[config.mk]
export PLATFORM = asap7
export DESIGN_NAME = fusion_ctrl
export DESIGN_NICKNAME = d
export VERILOG_FILES = /design/src/rtl/fusion_ctrl.sv
export SDC_FILE = /design/constraint.sdc
export NUM_CORES = 1
export LEC_CHECK = 0
export BUFFER_PORTS_ARGS = -buffer_cell BUFx2_ASAP7_75t_R
export CAP_MARGIN = 20
export CORE_UTILIZATION = 40
export CORNER = TC
export CTS_CLUSTER_SIZE = 16
export DETAILED_ROUTE_END_ITERATION = 12
export GPL_TIMING_DRIVEN = 0
export PLACE_DENSITY_LB_ADDON = 0.1
export SLEW_MARGIN = 20
export SYNTH_ARGS = -nofsm -noshare
export SYNTH_HDL_FRONTEND = slang
export SYNTH_SLANG_ARGS = --single-unit
[constraint.sdc]
# times in ps, capacitances in fF
create_clock -name clk -period 1030 [get_ports clk]
set_input_delay 51.5 -clock clk [delete_from_list [all_inputs] [get_ports clk]]
set_output_delay 51.5 -clock clk [all_outputs]
set_load 0.5 [all_outputs]
[src/rtl/fusion_ctrl.sv]
// Job sequencer for one fusion_unit: latches a job config, streams operand pairs, and
// accumulates the unit's psum into a signed dot product. Option: FUSION_CTRL_SAT_EN (saturate).
//
// state | meaning
// IDLE  | waiting for a job config (cfg_ready high once out of reset)
// RUN   | streaming operand beats until cfg_len beats are accepted
// DRAIN | last beat's psum is being accumulated
// DONE  | result offered on res_*; waits for res_ready
module fusion_ctrl #(
  parameter int LEN_W = 8,
  parameter int ACC_W = 32
) (
  input  logic             clk,
  input  logic             RST,
  input  logic             cfg_valid,
  output logic             cfg_ready,
  input  logic [2:0]       cfg_input_bitwidth,
  input  logic [2:0]       cfg_weight_bitwidth,
  input  logic [3:0]       cfg_input_sign,
  input  logic [3:0]       cfg_weight_sign,
  input  logic [LEN_W-1:0] cfg_len,
  input  logic             in_valid,
  output logic             in_ready,
  input  logic [31:0]      in_input,
  input  logic [31:0]      in_weight,
  output logic [2:0]       fu_input_bitwidth,
  output logic [2:0]       fu_weight_bitwidth,
  output logic [3:0]       fu_input_sign,
  output logic [3:0]       fu_weight_sign,
  output logic [31:0]      fu_input_forward,
  output logic [31:0]      fu_weight,
  input  logic [31:0]      fu_psum,
  output logic             res_valid,
  input  logic             res_ready,
  output logic [ACC_W-1:0] res_data,
  output logic             res_sat,
  output logic             busy
);

  typedef enum logic [1:0] {IDLE, RUN, DRAIN, DONE} state_t;

  state_t                  state, state_nxt;
  logic [LEN_W-1:0]        cnt, len_q;
  logic                    beat_q;
  logic                    live_q;
  logic signed [ACC_W-1:0] acc, acc_nxt;
  logic                    cfg_take, beat_take, cnt_lt;

  assign cnt_lt   = (cnt < len_q);
  assign res_data = acc;

  always_ff @(posedge clk or posedge RST) begin
    if (RST) state <= IDLE;
    else     state <= state_nxt;
  end

  // live_q keeps cfg_ready low while reset is asserted and for the first edge after it
  always_comb begin
    state_nxt = state;
    cfg_ready = 1'b0;
    in_ready  = 1'b0;
    res_valid = 1'b0;
    busy      = 1'b1;
    cfg_take  = 1'b0;
    beat_take = 1'b0;
    case (state)
      IDLE: begin
        busy      = 1'b0;
        cfg_ready = live_q;
        if (cfg_valid && live_q) begin
          cfg_take  = 1'b1;
          state_nxt = (cfg_len == '0) ? DONE : RUN;
        end
      end
      RUN: begin
        in_ready = cnt_lt;
        if (in_valid && cnt_lt) begin
          beat_take = 1'b1;
          if ((cnt + LEN_W'(1)) == len_q) state_nxt = DRAIN;
        end
      end
      DRAIN: state_nxt = DONE;
      DONE: begin
        res_valid = 1'b1;
        if (res_ready) state_nxt = IDLE;
      end
      default: state_nxt = IDLE;
    endcase
  end

  always_ff @(posedge clk or posedge RST) begin
    if (RST) begin
      live_q             <= 1'b0;
      fu_input_bitwidth  <= '0;
      fu_weight_bitwidth <= '0;
      fu_input_sign      <= '0;
      fu_weight_sign     <= '0;
      fu_input_forward   <= '0;
      fu_weight          <= '0;
      len_q              <= '0;
      cnt                <= '0;
      beat_q             <= 1'b0;
      acc                <= '0;
    end else begin
      live_q <= 1'b1;
      if (cfg_take) begin
        fu_input_bitwidth  <= cfg_input_bitwidth;
        fu_weight_bitwidth <= cfg_weight_bitwidth;
        fu_input_sign      <= cfg_input_sign;
        fu_weight_sign     <= cfg_weight_sign;
        len_q              <= cfg_len;
        cnt                <= '0;
        beat_q             <= 1'b0;
        acc                <= '0;
      end else begin
        beat_q <= beat_take;
        if (beat_take) begin
          fu_input_forward <= in_input;
          fu_weight        <= in_weight;
          cnt              <= cnt + LEN_W'(1);
        end
        if (beat_q) acc <= acc_nxt;
      end
    end
  end

`ifdef FUSION_CTRL_SAT_EN
  // Sum is formed one bit wider than both operands so overflow is visible before clamping
  localparam int SW = ((ACC_W > 32) ? ACC_W : 32) + 1;
  localparam logic signed [SW-1:0] ACC_MAX = {{(SW-ACC_W+1){1'b0}}, {(ACC_W-1){1'b1}}};
  localparam logic signed [SW-1:0] ACC_MIN = ~ACC_MAX;

  logic signed [SW-1:0] sum_w;
  logic                 clamp_hi, clamp_lo;
  logic                 sat_q;

  assign sum_w    = SW'(acc) + SW'($signed(fu_psum));
  assign clamp_hi = (sum_w > ACC_MAX);
  assign clamp_lo = (sum_w < ACC_MIN);
  assign acc_nxt  = clamp_hi ? ACC_MAX[ACC_W-1:0] :
                    clamp_lo ? ACC_MIN[ACC_W-1:0] : sum_w[ACC_W-1:0];

  always_ff @(posedge clk or posedge RST) begin
    if (RST)                                   sat_q <= 1'b0;
    else if (cfg_take)                         sat_q <= 1'b0;
    else if (beat_q && (clamp_hi || clamp_lo)) sat_q <= 1'b1;
  end

  assign res_sat = sat_q;
`else
  assign acc_nxt = acc + ACC_W'($signed(fu_psum));
  assign res_sat = 1'b0;
`endif

endmodule

==> qor.txt, run 1 <==
Yosys reg bits = 130
gpl congestion = 0.5639
Clock Skews = 6.216 ps
Synth-to-Final Area Change = 31.22%
Core Util, Final = 0.5300
maximum buffer depth of the clock tree = 2
vias per cell = 6.533
TritonCTS Buffers = 17
# clock sinks = 130
FMAX = 2473 MHz
Static Leak = 147.6 nW
CP max-delay cell = DFFASRHQNx1
register area share after synthesis = 0.3950
DR iter-0 viols = 233
Clock Tree Root = BUFx4
number of diodes = 0
fin crit period = 404.4 ps
Int Power = 0.0002150 W
Crit Path Class = reg -> reg
Worst Tran Pin Value = 102.7 ps
largest net degree at the start of global routing = 43
synthesized instance count = 919
final worst-path cycle share = 0.3926
Synth warnings = 1
Final Max Tran Viols = 0
filler instances = 1,737
Worst Setup Start Kind = flop
Synth top cells by count = DFFASRHQNx1 (130), INVx1 (115), OR2x2 (102), OA21x2 (95), AND2x2 (71)
most common cell in the netlist = DFFASRHQNx1
sequential share of power = 0.299
Die Ht = 19.66 um
reg2reg start = res_data[0]
CTS tree = done
Worst path max stage delay = 66 ps
Max VDD drop = 0.9192 mV
Mapped Area = 124.8 sq um
Crit. End Element = flop
pwr dens = 1871 nW/um^2
vias in the first global route = 9,084
Final Hold Fails = 0
H-tree level count = 4
Final #Nets = 1,512
ys flop type = DFFASRHQNx1
RSZ-0062 raised after global routing = no
CP max FO = 4
Logic pwr share = 0.186
IO buf count = 234
Synth async-reset ratio = 1.000
Row Count = 65
WL per Instance = 1.993 um
GR Overflow Total = 0
CP Cell Sequence = INVx1 > NAND2x1 > FAx1 > AO21x1 > AO211x2 > AND2x2 > AO221x1 > AND4x2 > OR3x1 > AND4x1 > OA21x2
mean post-synth cell area = 0.1358 sq um
hold crit path type = in -> reg
area leader, netlist = DFFASRHQNx1
DP HPWL = 2345 um
Routed Wire Length = 3049 um
relative slew slack = 0.6791
Sw Share = 0.2978
vias = 9,995
Clock Latency Late Sink = 85 ps
Synth cell types = 49
Maximum Capacitance Violations = 0
global-route wire length before repair = 4663 um
total track usage = 0.09512
clock slew seen by the registers of the worst setup and hold paths = 16 ps
number of antenna-violating nets in the routed design = 0
WP data arrival = 468 ps
net switching power = 0.00009124 W
die width = 19.66 um
DRT Pass-1 Iters = 3
setup total negative slack = 0 ps
core box area = 309.0 sq um
Ports = 238
Yosys top cell area share = 0.3950
Total Power = 0.0003063 W
Setup-failing EPs final = 0
fraction of layout cells with a size suffix above 1 = 0.5607
Hold Startpoint = in_weight[19]
status = complete, no violations
top area cells in the synthesized netlist = DFFASRHQNx1 (39%), OA21x2 (7.8%), OR2x2 (7.2%), XNOR2x2 (5.7%), AND2x2 (5.0%)
Req. time, crit path = 1094 ps
total die area = 386.6 sq um
DR DRC count = 0
Setup crit start = res_data[0]
starting density of the core = 0.4039
Clk network pwr share = 0.515
==> power by group through the flow <==
stage | clock network (W) | logic [W] | registers, W
CTS | 0.000161 | 0.0000543 | 0.0000915
global placement | 0 | 0.0000499 | 0.0000937
detailed placement | 0 | 0.0000514 | 0.0000935
global route | 0.000166 | 0.0000600 | 0.0000915
finish | 0.000158 | 0.0000569 | 0.0000915
floorplan | 0 | 0.0000354 | 0.0000934
==> through the flow <==
step | cells | setup slack, ps | cell area (sq um) | hold slack (ps)
after floorplan | 1049 | 628.3 | 130.5 | 47.76
after global placement | 1413 | 488.7 | 151.3 | 63.92
after detailed placement | 1416 | 634.3 | 152.4 | 64.25
after CTS | 1488 | 625.2 | 160.7 | 0.09646
after global routing | 1530 | 612.1 | 163.7 | -0.2058
final | 1530 | 625.6 | 163.7 | 6.485
==> flip-flops by register name (all words and copies together) (netlist names), 3 cells and up <==
signal / flops
fu_input_forward: 32
fu_weight: 32
res_data: 32
cnt: 8
len_q: 8
fu_input_sign: 4
fu_weight_sign: 4
fu_input_bitwidth: 3
fu_weight_bitwidth: 3
==> area by class of cell <==
cell class                      instances  area [sq um]  share of cell area
Clock buffer                           25         4.753             0.02903
Multi-Input combinational cell        618         66.57              0.4066
Timing Repair Buffer                  320         24.19              0.1477
Clock inverter                          6        0.4957            0.003028
Inverter                              135         6.313             0.03856
Sequential cell                       130         49.28              0.3010
Tap cell                              130         3.791             0.02315
Tie cell                              132         5.774             0.03526
Buffer                                 34         2.566             0.01567
==> worst paths after layout <==
path / slack (ps) / to / cells past startpoint
worst min-delay path: 6 / fu_weight[19] / 3
min in group asynchronous: 15 / fu_input_forward[30] / 4
max in group asynchronous: 894 / res_data[6] / 6
worst min register to register: 63 / res_data[28] / 1
worst max-delay path: 626 / res_data[30] / 11
worst max register to register: 626 / res_data[30] / 11
==> routing by layer <==
metal / wire, um / track usage
M2: 1186 / 0.2187
M3: 1429 / 0.1831
M4: 276 / 0.02781
M5: 156 / 0.03803
M6: 0 / 0
M7: 0 / 0
==> cell families after synthesis <==
logic type / count (synthesis) / share of synthesized area
xor+xnor: 63 / 0.08168
simple gates: 302 / 0.2200
compound gates: 238 / 0.2155
other cells: 2 / 0.0007011
flops: 130 / 0.3950
buf+inv: 169 / 0.07081
fa+ha+maj: 15 / 0.01636
==> placed cells by master, fill, tap and decap left out, drive strengths merged, types with 6 or more instances in the layout <==
cell       instances
XNOR2             50
AND4               8
AO221              8
MAJ               14
OAI21             18
AOI21              8
AND2              72
OA21              95
TIEHI            131
XOR2              13
DFFASRHQN        130
AO22               9
OA211             17
AO32               7
NOR2               6
INV              141
AO21              54
BUF              379
OR3               28
OR2              102
AND3              45
NAND2             28
==> worst max-delay path, delay by kind of cell, from the launching register on <==
kind | cells | cell delay (ps)
simple gates | 5 | 142
compound gates | 4 | 122
flops | 1 | 66
fa+ha+maj | 1 | 29
buf+inv | 1 | 24
==> repair_timing <==
action,CTS,global route
hold buffers,41,42
hold endpoints to repair,63,42
gates resized for setup,0,0
setup buffers,0,0
Note: power is estimated with default switching activity, not from simulation.
==> run 2, diff against run 1 <==
--- a/config.mk
+++ b/config.mk
@@ -5,6 +5,7 @@
 export SDC_FILE = /design/constraint.sdc
 export NUM_CORES = 1
 export LEC_CHECK = 0
+export ABC_AREA = 1
 export BUFFER_PORTS_ARGS = -buffer_cell BUFx2_ASAP7_75t_R
 export CAP_MARGIN = 20
 export CORE_UTILIZATION = 40
==> constraint.sdc (replaced) <==
# times in ps, capacitances in fF
create_clock -name clk -period 380 [get_ports clk]
set_input_delay 19 -clock clk [delete_from_list [all_inputs] [get_ports clk]]
set_output_delay 19 -clock clk [all_outputs]
set_load 0.5 [all_outputs]
==> qor.txt, run 2 <==
status = complete, no violations
largest net degree at the start of global routing = 48
fin area = 188.9 sq um
hold crit path type = in -> reg
Clock Latency Late Sink = 87 ps
top area cells in the synthesized netlist = DFFASRHQNx1 (37%), NOR2x1 (10%), OAI21x1 (8.3%), NAND2x1 (6.8%), INVx1 (6.3%)
Row Count = 66
global-route wire length before repair = 5211 um
Routed Wire Length = 3315 um
Setup WS post-layout = 19.19 ps
DR DRC count = 0
main combinational cell family by area after synthesis = simple AND/OR/NAND/NOR gates
Worst R2R Setup Slack = 19 ps
mean post-synth cell area = 0.1288 sq um
core box area = 322.4 sq um
vias per cell = 5.937
Final #Nets = 1,860
IO buf count = 236
WHS = 5.888 ps
CTS tree = done
most frequent cells in the layout = BUFx2 (576), INVx1 (187), NOR2x1 (154), TIEHIx1 (131), DFFASRHQNx1 (130)
XOR/XNOR Fraction of Synth Area = 0.07366
CP max FO = 10
CP Cell Sequence = INVx2 > NOR2x1 > NOR2x1 > NAND2x1 > OAI21x1 > AOI21x1 > NAND2x2 > NOR2x2 > BUFx12f > BUFx4f > AO21x2 > BUFx2
Synth-to-Final Area Change = 43.77%
relative slew slack = 0.7026
fraction of layout cells with a size suffix above 1 = 0.4345
Yosys top cell area share = 0.3750
Clock Tree Root = BUFx4
die width = 20.13 um
Placed Area = 159.4 sq um
Synth cell types = 37
Worst Setup Start Kind = flop
Top Family by Delay on Critical Path = simple AND/OR/NAND/NOR gates
DRT Pass-1 Iters = 4
Post-Layout Cell Count = 1,881
number of diodes = 0
ys flop type = DFFASRHQNx1
pwr dens = 15,650 nW/um^2
H-tree level count = 4
Clock Skews = 6.912 ps
Worst Tran Pin Value = 95.18 ps
Ports = 238
Setup-failing EPs final = 0
TritonCTS Buffers = 17
clock slew seen by the registers of the worst setup and hold paths = 16 ps
DR iter-0 viols = 149
Worst path max stage delay = 77 ps
WL per Instance = 1.762 um
adder-cell share of the synthesized area = 0.002552
synthesized instance count = 1,020
maximum buffer depth of the clock tree = 2
most common cell in the netlist = INVx1
DP HPWL = 2459 um
Maximum Capacitance Violations = 0
gpl congestion = 0.5611
Bufs and invs on worst path = 4
vias in the first global route = 10,861
Max VDD drop = 4.066 mV
Final Hold Fails = 0
commonest non-fill, non-tap cell in the layout = BUFx2
Req. time, crit path = 447 ps
WP data arrival = 428 ps
area leader, netlist = DFFASRHQNx1
final worst-path cycle share = 0.9495
Final Max Tran Viols = 0
Yosys reg bits = 130
Synth async-reset ratio = 1.000
Crit. End Element = flop
cell count after placement = 1,521
CP max-delay cell = DFFASRHQNx1
fin crit period = 360.8 ps
total die area = 405.1 sq um
Synth top cells by count = INVx1 (188), NOR2x1 (154), DFFASRHQNx1 (130), NAND2x1 (102), OAI21x1 (94)
pre-CTS setup slack = 32.13 ps
simple-gate share of the synthesized area = 0.2293
GR Overflow Total = 0
Mapped Area = 131.4 sq um
Synth warnings = 1
starting density of the core = 0.4077
Die Ht = 20.13 um
RSZ-0062 raised after global routing = no
cell mode on critical path = NOR2x1
Static Leak = 139.6 nW
total track usage = 0.1005
vias = 11,167
register area share after synthesis = 0.3750
Crit Path Class = reg -> reg
FMAX = 2772 MHz
# clock sinks = 130
Compound-Gate Fraction of Synth Area = 0.2274
number of antenna-violating nets in the routed design = 0
-- run 2: cell count changes in the layout (fill, tap and decap cells not counted), moves of 33 or more --
cell,change
BUFx2,+229
NOR2x1,+148
OR2x2,-101
OA21x2,-94
OAI21x1,+76
NAND2x1,+74
INVx1,+73
AOI21x1,+54
AND2x2,-50
XNOR2x2,-34
XOR2x2,+33
-- run 2: layout make-up --
| cell class | count | area [sq um] |
|---|---|---|
| flip-flops and latches | 130 | 49.28 |
| clock inverters | 9 | 0.9914 |
| multi-input cells | 663 | 70.19 |
| inverters | 194 | 8.631 |
| plain buffers | 32 | 3.426 |
| well taps | 132 | 3.849 |
| fillers | 1796 | 133.4 |
| tie cells | 132 | 5.774 |
| clock buffers | 23 | 4.534 |
| repair buffers | 566 | 42.27 |
-- run 2: repair_timing --
| item | 4_1_cts | 5_1_grt |
|---|---|---|
| setup buffers | 0 | 2 |
| hold endpoints to repair | 204 | 14 |
| gates resized for setup | 0 | 1 |
| hold buffers | 311 | 14 |
| endpoints found under the setup margin | 0 | 32 |
-- run 2: power by group --
group / switching, W / internal (W) / leakage, nW / total, W
clock: 0.000181 / 0.000256 / 7.65 / 0.000437
sequential: 0.000134 / 0.000638 / 21.7 / 0.000772
combinational: 0.000899 / 0.000849 / 110 / 0.00175
-- run 2: kinds of logic after synthesis --
kind of cell / after synthesis
AND/OR/NAND/NOR: 328
AO/OA/AOI/OAI: 272
buffers and inverters: 226
flip-flops: 130
XOR/XNOR: 60
adder cells (fa/ha/maj): 2
other: 2
-- run 2: per-stage QoR --
stage | utilization | setup TNS, ps | total power, W
2_1_floorplan | - | 0 | 0.001978
3_3_place_gp | 0.4906 | -15247 | 0.002327
3_5_place_dp | 0.4945 | 0 | 0.002336
4_1_cts | 0.5820 | 0 | 0.002955
5_1_grt | 0.5861 | 0 | 0.003081
6_report | 0.5861 | 0 | 0.002957
-- run 2: path summary, 6_finish.rpt --
kind	cells after the start	to	from
hold / removal	5	fu_weight[16]	in_weight[16]
min in group asynchronous	6	fu_input_forward[2]	RST
setup / recovery	12	fu_input_forward[25]	cnt[2]
max in group asynchronous	7	res_data[27]	RST
hold reg to reg	1	res_data[16]	res_data[16]
setup reg to reg	12	fu_input_forward[25]	cnt[2]
-- run 2: worst min-delay path, cell delays in order --
cell and delay (ps):
BUFx2 15, BUFx2 17, BUFx2 17, AO21x1 19, BUFx2 18
-- run 2: metal layers --
metal  routed length, um  vias up  share of wire  global-route usage
M1                     -     4477              -                   -
M5                   195        0          0.059             0.04190
M6                     0        0              0                   0
M7                     0        -              0                   0
M4                   230      192          0.069             0.02991
M2                  1187     6002           0.36              0.2043
M3                  1701      496           0.51              0.2134
==> run 3, diff against run 2 <==
--- a/config.mk
+++ b/config.mk
@@ -8,13 +8,14 @@
 export ABC_AREA = 1
 export BUFFER_PORTS_ARGS = -buffer_cell BUFx2_ASAP7_75t_R
 export CAP_MARGIN = 20
+export CORE_MARGIN = 1.2
 export CORE_UTILIZATION = 40
 export CORNER = TC
 export CTS_CLUSTER_SIZE = 16
 export DETAILED_ROUTE_END_ITERATION = 12
 export GPL_TIMING_DRIVEN = 0
 export PLACE_DENSITY_LB_ADDON = 0.1
-export SLEW_MARGIN = 20
+export SLEW_MARGIN = 40
 export SYNTH_ARGS = -nofsm -noshare
 export SYNTH_HDL_FRONTEND = slang
 export SYNTH_SLANG_ARGS = --single-unit
==> constraint.sdc (replaced) <==
# times in ps, capacitances in fF
create_clock -name clk -period 430 [get_ports clk]
set_input_delay 21.5 -clock clk [delete_from_list [all_inputs] [get_ports clk]]
set_output_delay 21.5 -clock clk [all_outputs]
set_load 0.5 [all_outputs]
==> qor.txt, run 3 (synthesized netlist as in run 2, its figures left out) <==
WHS = 4.714 ps
IO buf count = 236
H-tree level count = 4
Clock Skews = 6.161 ps
Clock Tree Root = BUFx4
Row Count = 66
core box area = 321.4 sq um
global-route wire length before repair = 5157 um
most frequent cells in the layout = BUFx2 (534), INVx1 (187), NOR2x1 (154), TIEHIx1 (131), DFFASRHQNx1 (130)
Top Family by Delay on Critical Path = simple AND/OR/NAND/NOR gates
maximum buffer depth of the clock tree = 2
die width = 20.53 um
filler instances = 1,817
Crit. End Element = flop
Worst R2R Setup Slack = 60 ps
RSZ-0062 raised after global routing = no
CP max-delay cell = DFFASRHQNx1
DRT Pass-1 Iters = 4
Ports = 238
FMAX = 2699 MHz
cell count after placement = 1,522
fin crit period = 370.4 ps
CTS tree = done
CP Cell Sequence = INVx2 > NOR2x1 > NOR2x1 > NAND2x1 > OAI21x1 > AOI21x1 > NAND2x2 > NOR2x2 > BUFx12f > BUFx4f > AO21x2 > BUFx2
Worst Setup Start Kind = flop
r2r worst-path depth = 12
gpl congestion = 0.5636
final worst-path cycle share = 0.8615
vias = 10,950
Final Max Tran Viols = 0
DP HPWL = 2511 um
starting density of the core = 0.4089
Routed Wire Length = 3245 um
Final Hold Fails = 0
Worst path depth = 12
DR DRC count = 0
fraction of layout cells with a size suffix above 1 = 0.4199
reg2reg start = cnt[2]
WHS Path Cells = 4
pwr dens = 13,900 nW/um^2
clock slew seen by the registers of the worst setup and hold paths = 17 ps
commonest non-fill, non-tap cell in the layout = BUFx2
PostCTS Resize Cnt = 0
Synth-to-Final Area Change = 41.28%
TritonCTS Buffers = 17
Crit Reg-Reg Endpoint = fu_input_forward[31]
largest net degree at the start of global routing = 36
GR Overflow Total = 0
Maximum Capacitance Violations = 0
status = complete, no violations
Worst path max stage delay = 80 ps
Setup crit start = cnt[2]
CP max FO = 10
total die area = 421.3 sq um
Post-Layout Cell Count = 1,837
vias in the first global route = 10,704
cell mode on critical path = NOR2x1
Die Ht = 20.53 um
vias per cell = 5.961
Worst Setup EP = fu_input_forward[31]
Final #Nets = 1,816
WL per Instance = 1.766 um
Static Leak = 135.8 nW
DR iter-0 viols = 130
Worst Tran Pin Value = 79.51 ps
relative slew slack = 0.7515
Crit Path Class = reg -> reg
total track usage = 0.09412
Clock Latency Late Sink = 87 ps
Bufs and invs on worst path = 4
WP data arrival = 437 ps
# clock sinks = 130
number of antenna-violating nets in the routed design = 0
number of diodes = 0
Max VDD drop = 4.314 mV
fin area = 185.7 sq um
Setup-failing EPs final = 0
hold crit path type = in -> reg
Placed Area = 159.5 sq um
Req. time, crit path = 497 ps
run 3: cell types whose count changed in the layout (fill, tap and decap cells not counted), sizes merged:
cell     delta
BUF        -46
CKINVDC     +1
INV         +2
NOR2        -1
run 3: worst min path at each step:
| stage | startpoint | end | slack, ps |
|---|---|---|---|
| floorplan | in_weight[23] | fu_weight[23] | 29 |
| global placement | in_weight[29] | fu_weight[29] | 46 |
| detailed placement | RST | fu_weight[23] | 28 |
| CTS | fu_psum[20] | res_data[20] | 0.02 |
| global route | in_weight[28] | fu_weight[28] | 0.08 |
| finish | fu_psum[24] | res_data[24] | 5 |
run 3: timing repair:
| item | in CTS | in global routing |
|---|---|---|
| endpoints found under the hold margin | 236 | 2 |
| hold buffers | 281 | 2 |
| setup buffers | 0 | 0 |
run 3: area by class of cell:
class                           instances  area, sq um  share of cell area
Inverter                              194        8.631             0.04649
Sequential cell                       130        49.28              0.2654
Buffer                                 32        3.426             0.01845
Tap cell                              132        3.849             0.02073
Multi-Input combinational cell        662        70.04              0.3772
Tie cell                              132        5.774             0.03110
Timing Repair Buffer                  523        39.12              0.2107
Clock inverter                         12        1.575            0.008481
Clock buffer                           20        3.980             0.02144
run 3: layer usage:
metal	global-route usage	wire length [um]
M2	0.1903	1159
M3	0.2011	1676
M4	0.02743	223
M5	0.03887	186
M6	0	0
M7	0	0
run 3: per-stage QoR:
step / power [W] / setup slack [ps] / utilization / setup TNS [ps]
6_report: 0.002581 / 59.55 / 0.5777 / 0
5_1_grt: 0.002696 / 43.11 / 0.5777 / 0
4_1_cts: 0.002595 / 60.19 / 0.5773 / 0
3_5_place_dp: 0.002065 / 83.54 / 0.4962 / 0
3_3_place_gp: 0.002057 / -78.05 / 0.4921 / -9110
2_1_floorplan: 0.001748 / 58.34 / - / 0
run 3: worst register-to-register path, delay by kind of cell, from the launching register on:
family / cells / stage delay (ps)
simple gates: 5 / 106
buf+inv: 4 / 102
flops: 1 / 80
compound gates: 3 / 63
run 3: power by group:
group | switching, W | internal [W] | total (W)
Clock | 0.000168 | 0.000207 | 0.000375
Combinational | 0.000784 | 0.000742 | 0.00153
Sequential | 0.000117 | 0.000564 | 0.000681
Total | 0.00107 | 0.00151 | 0.00258
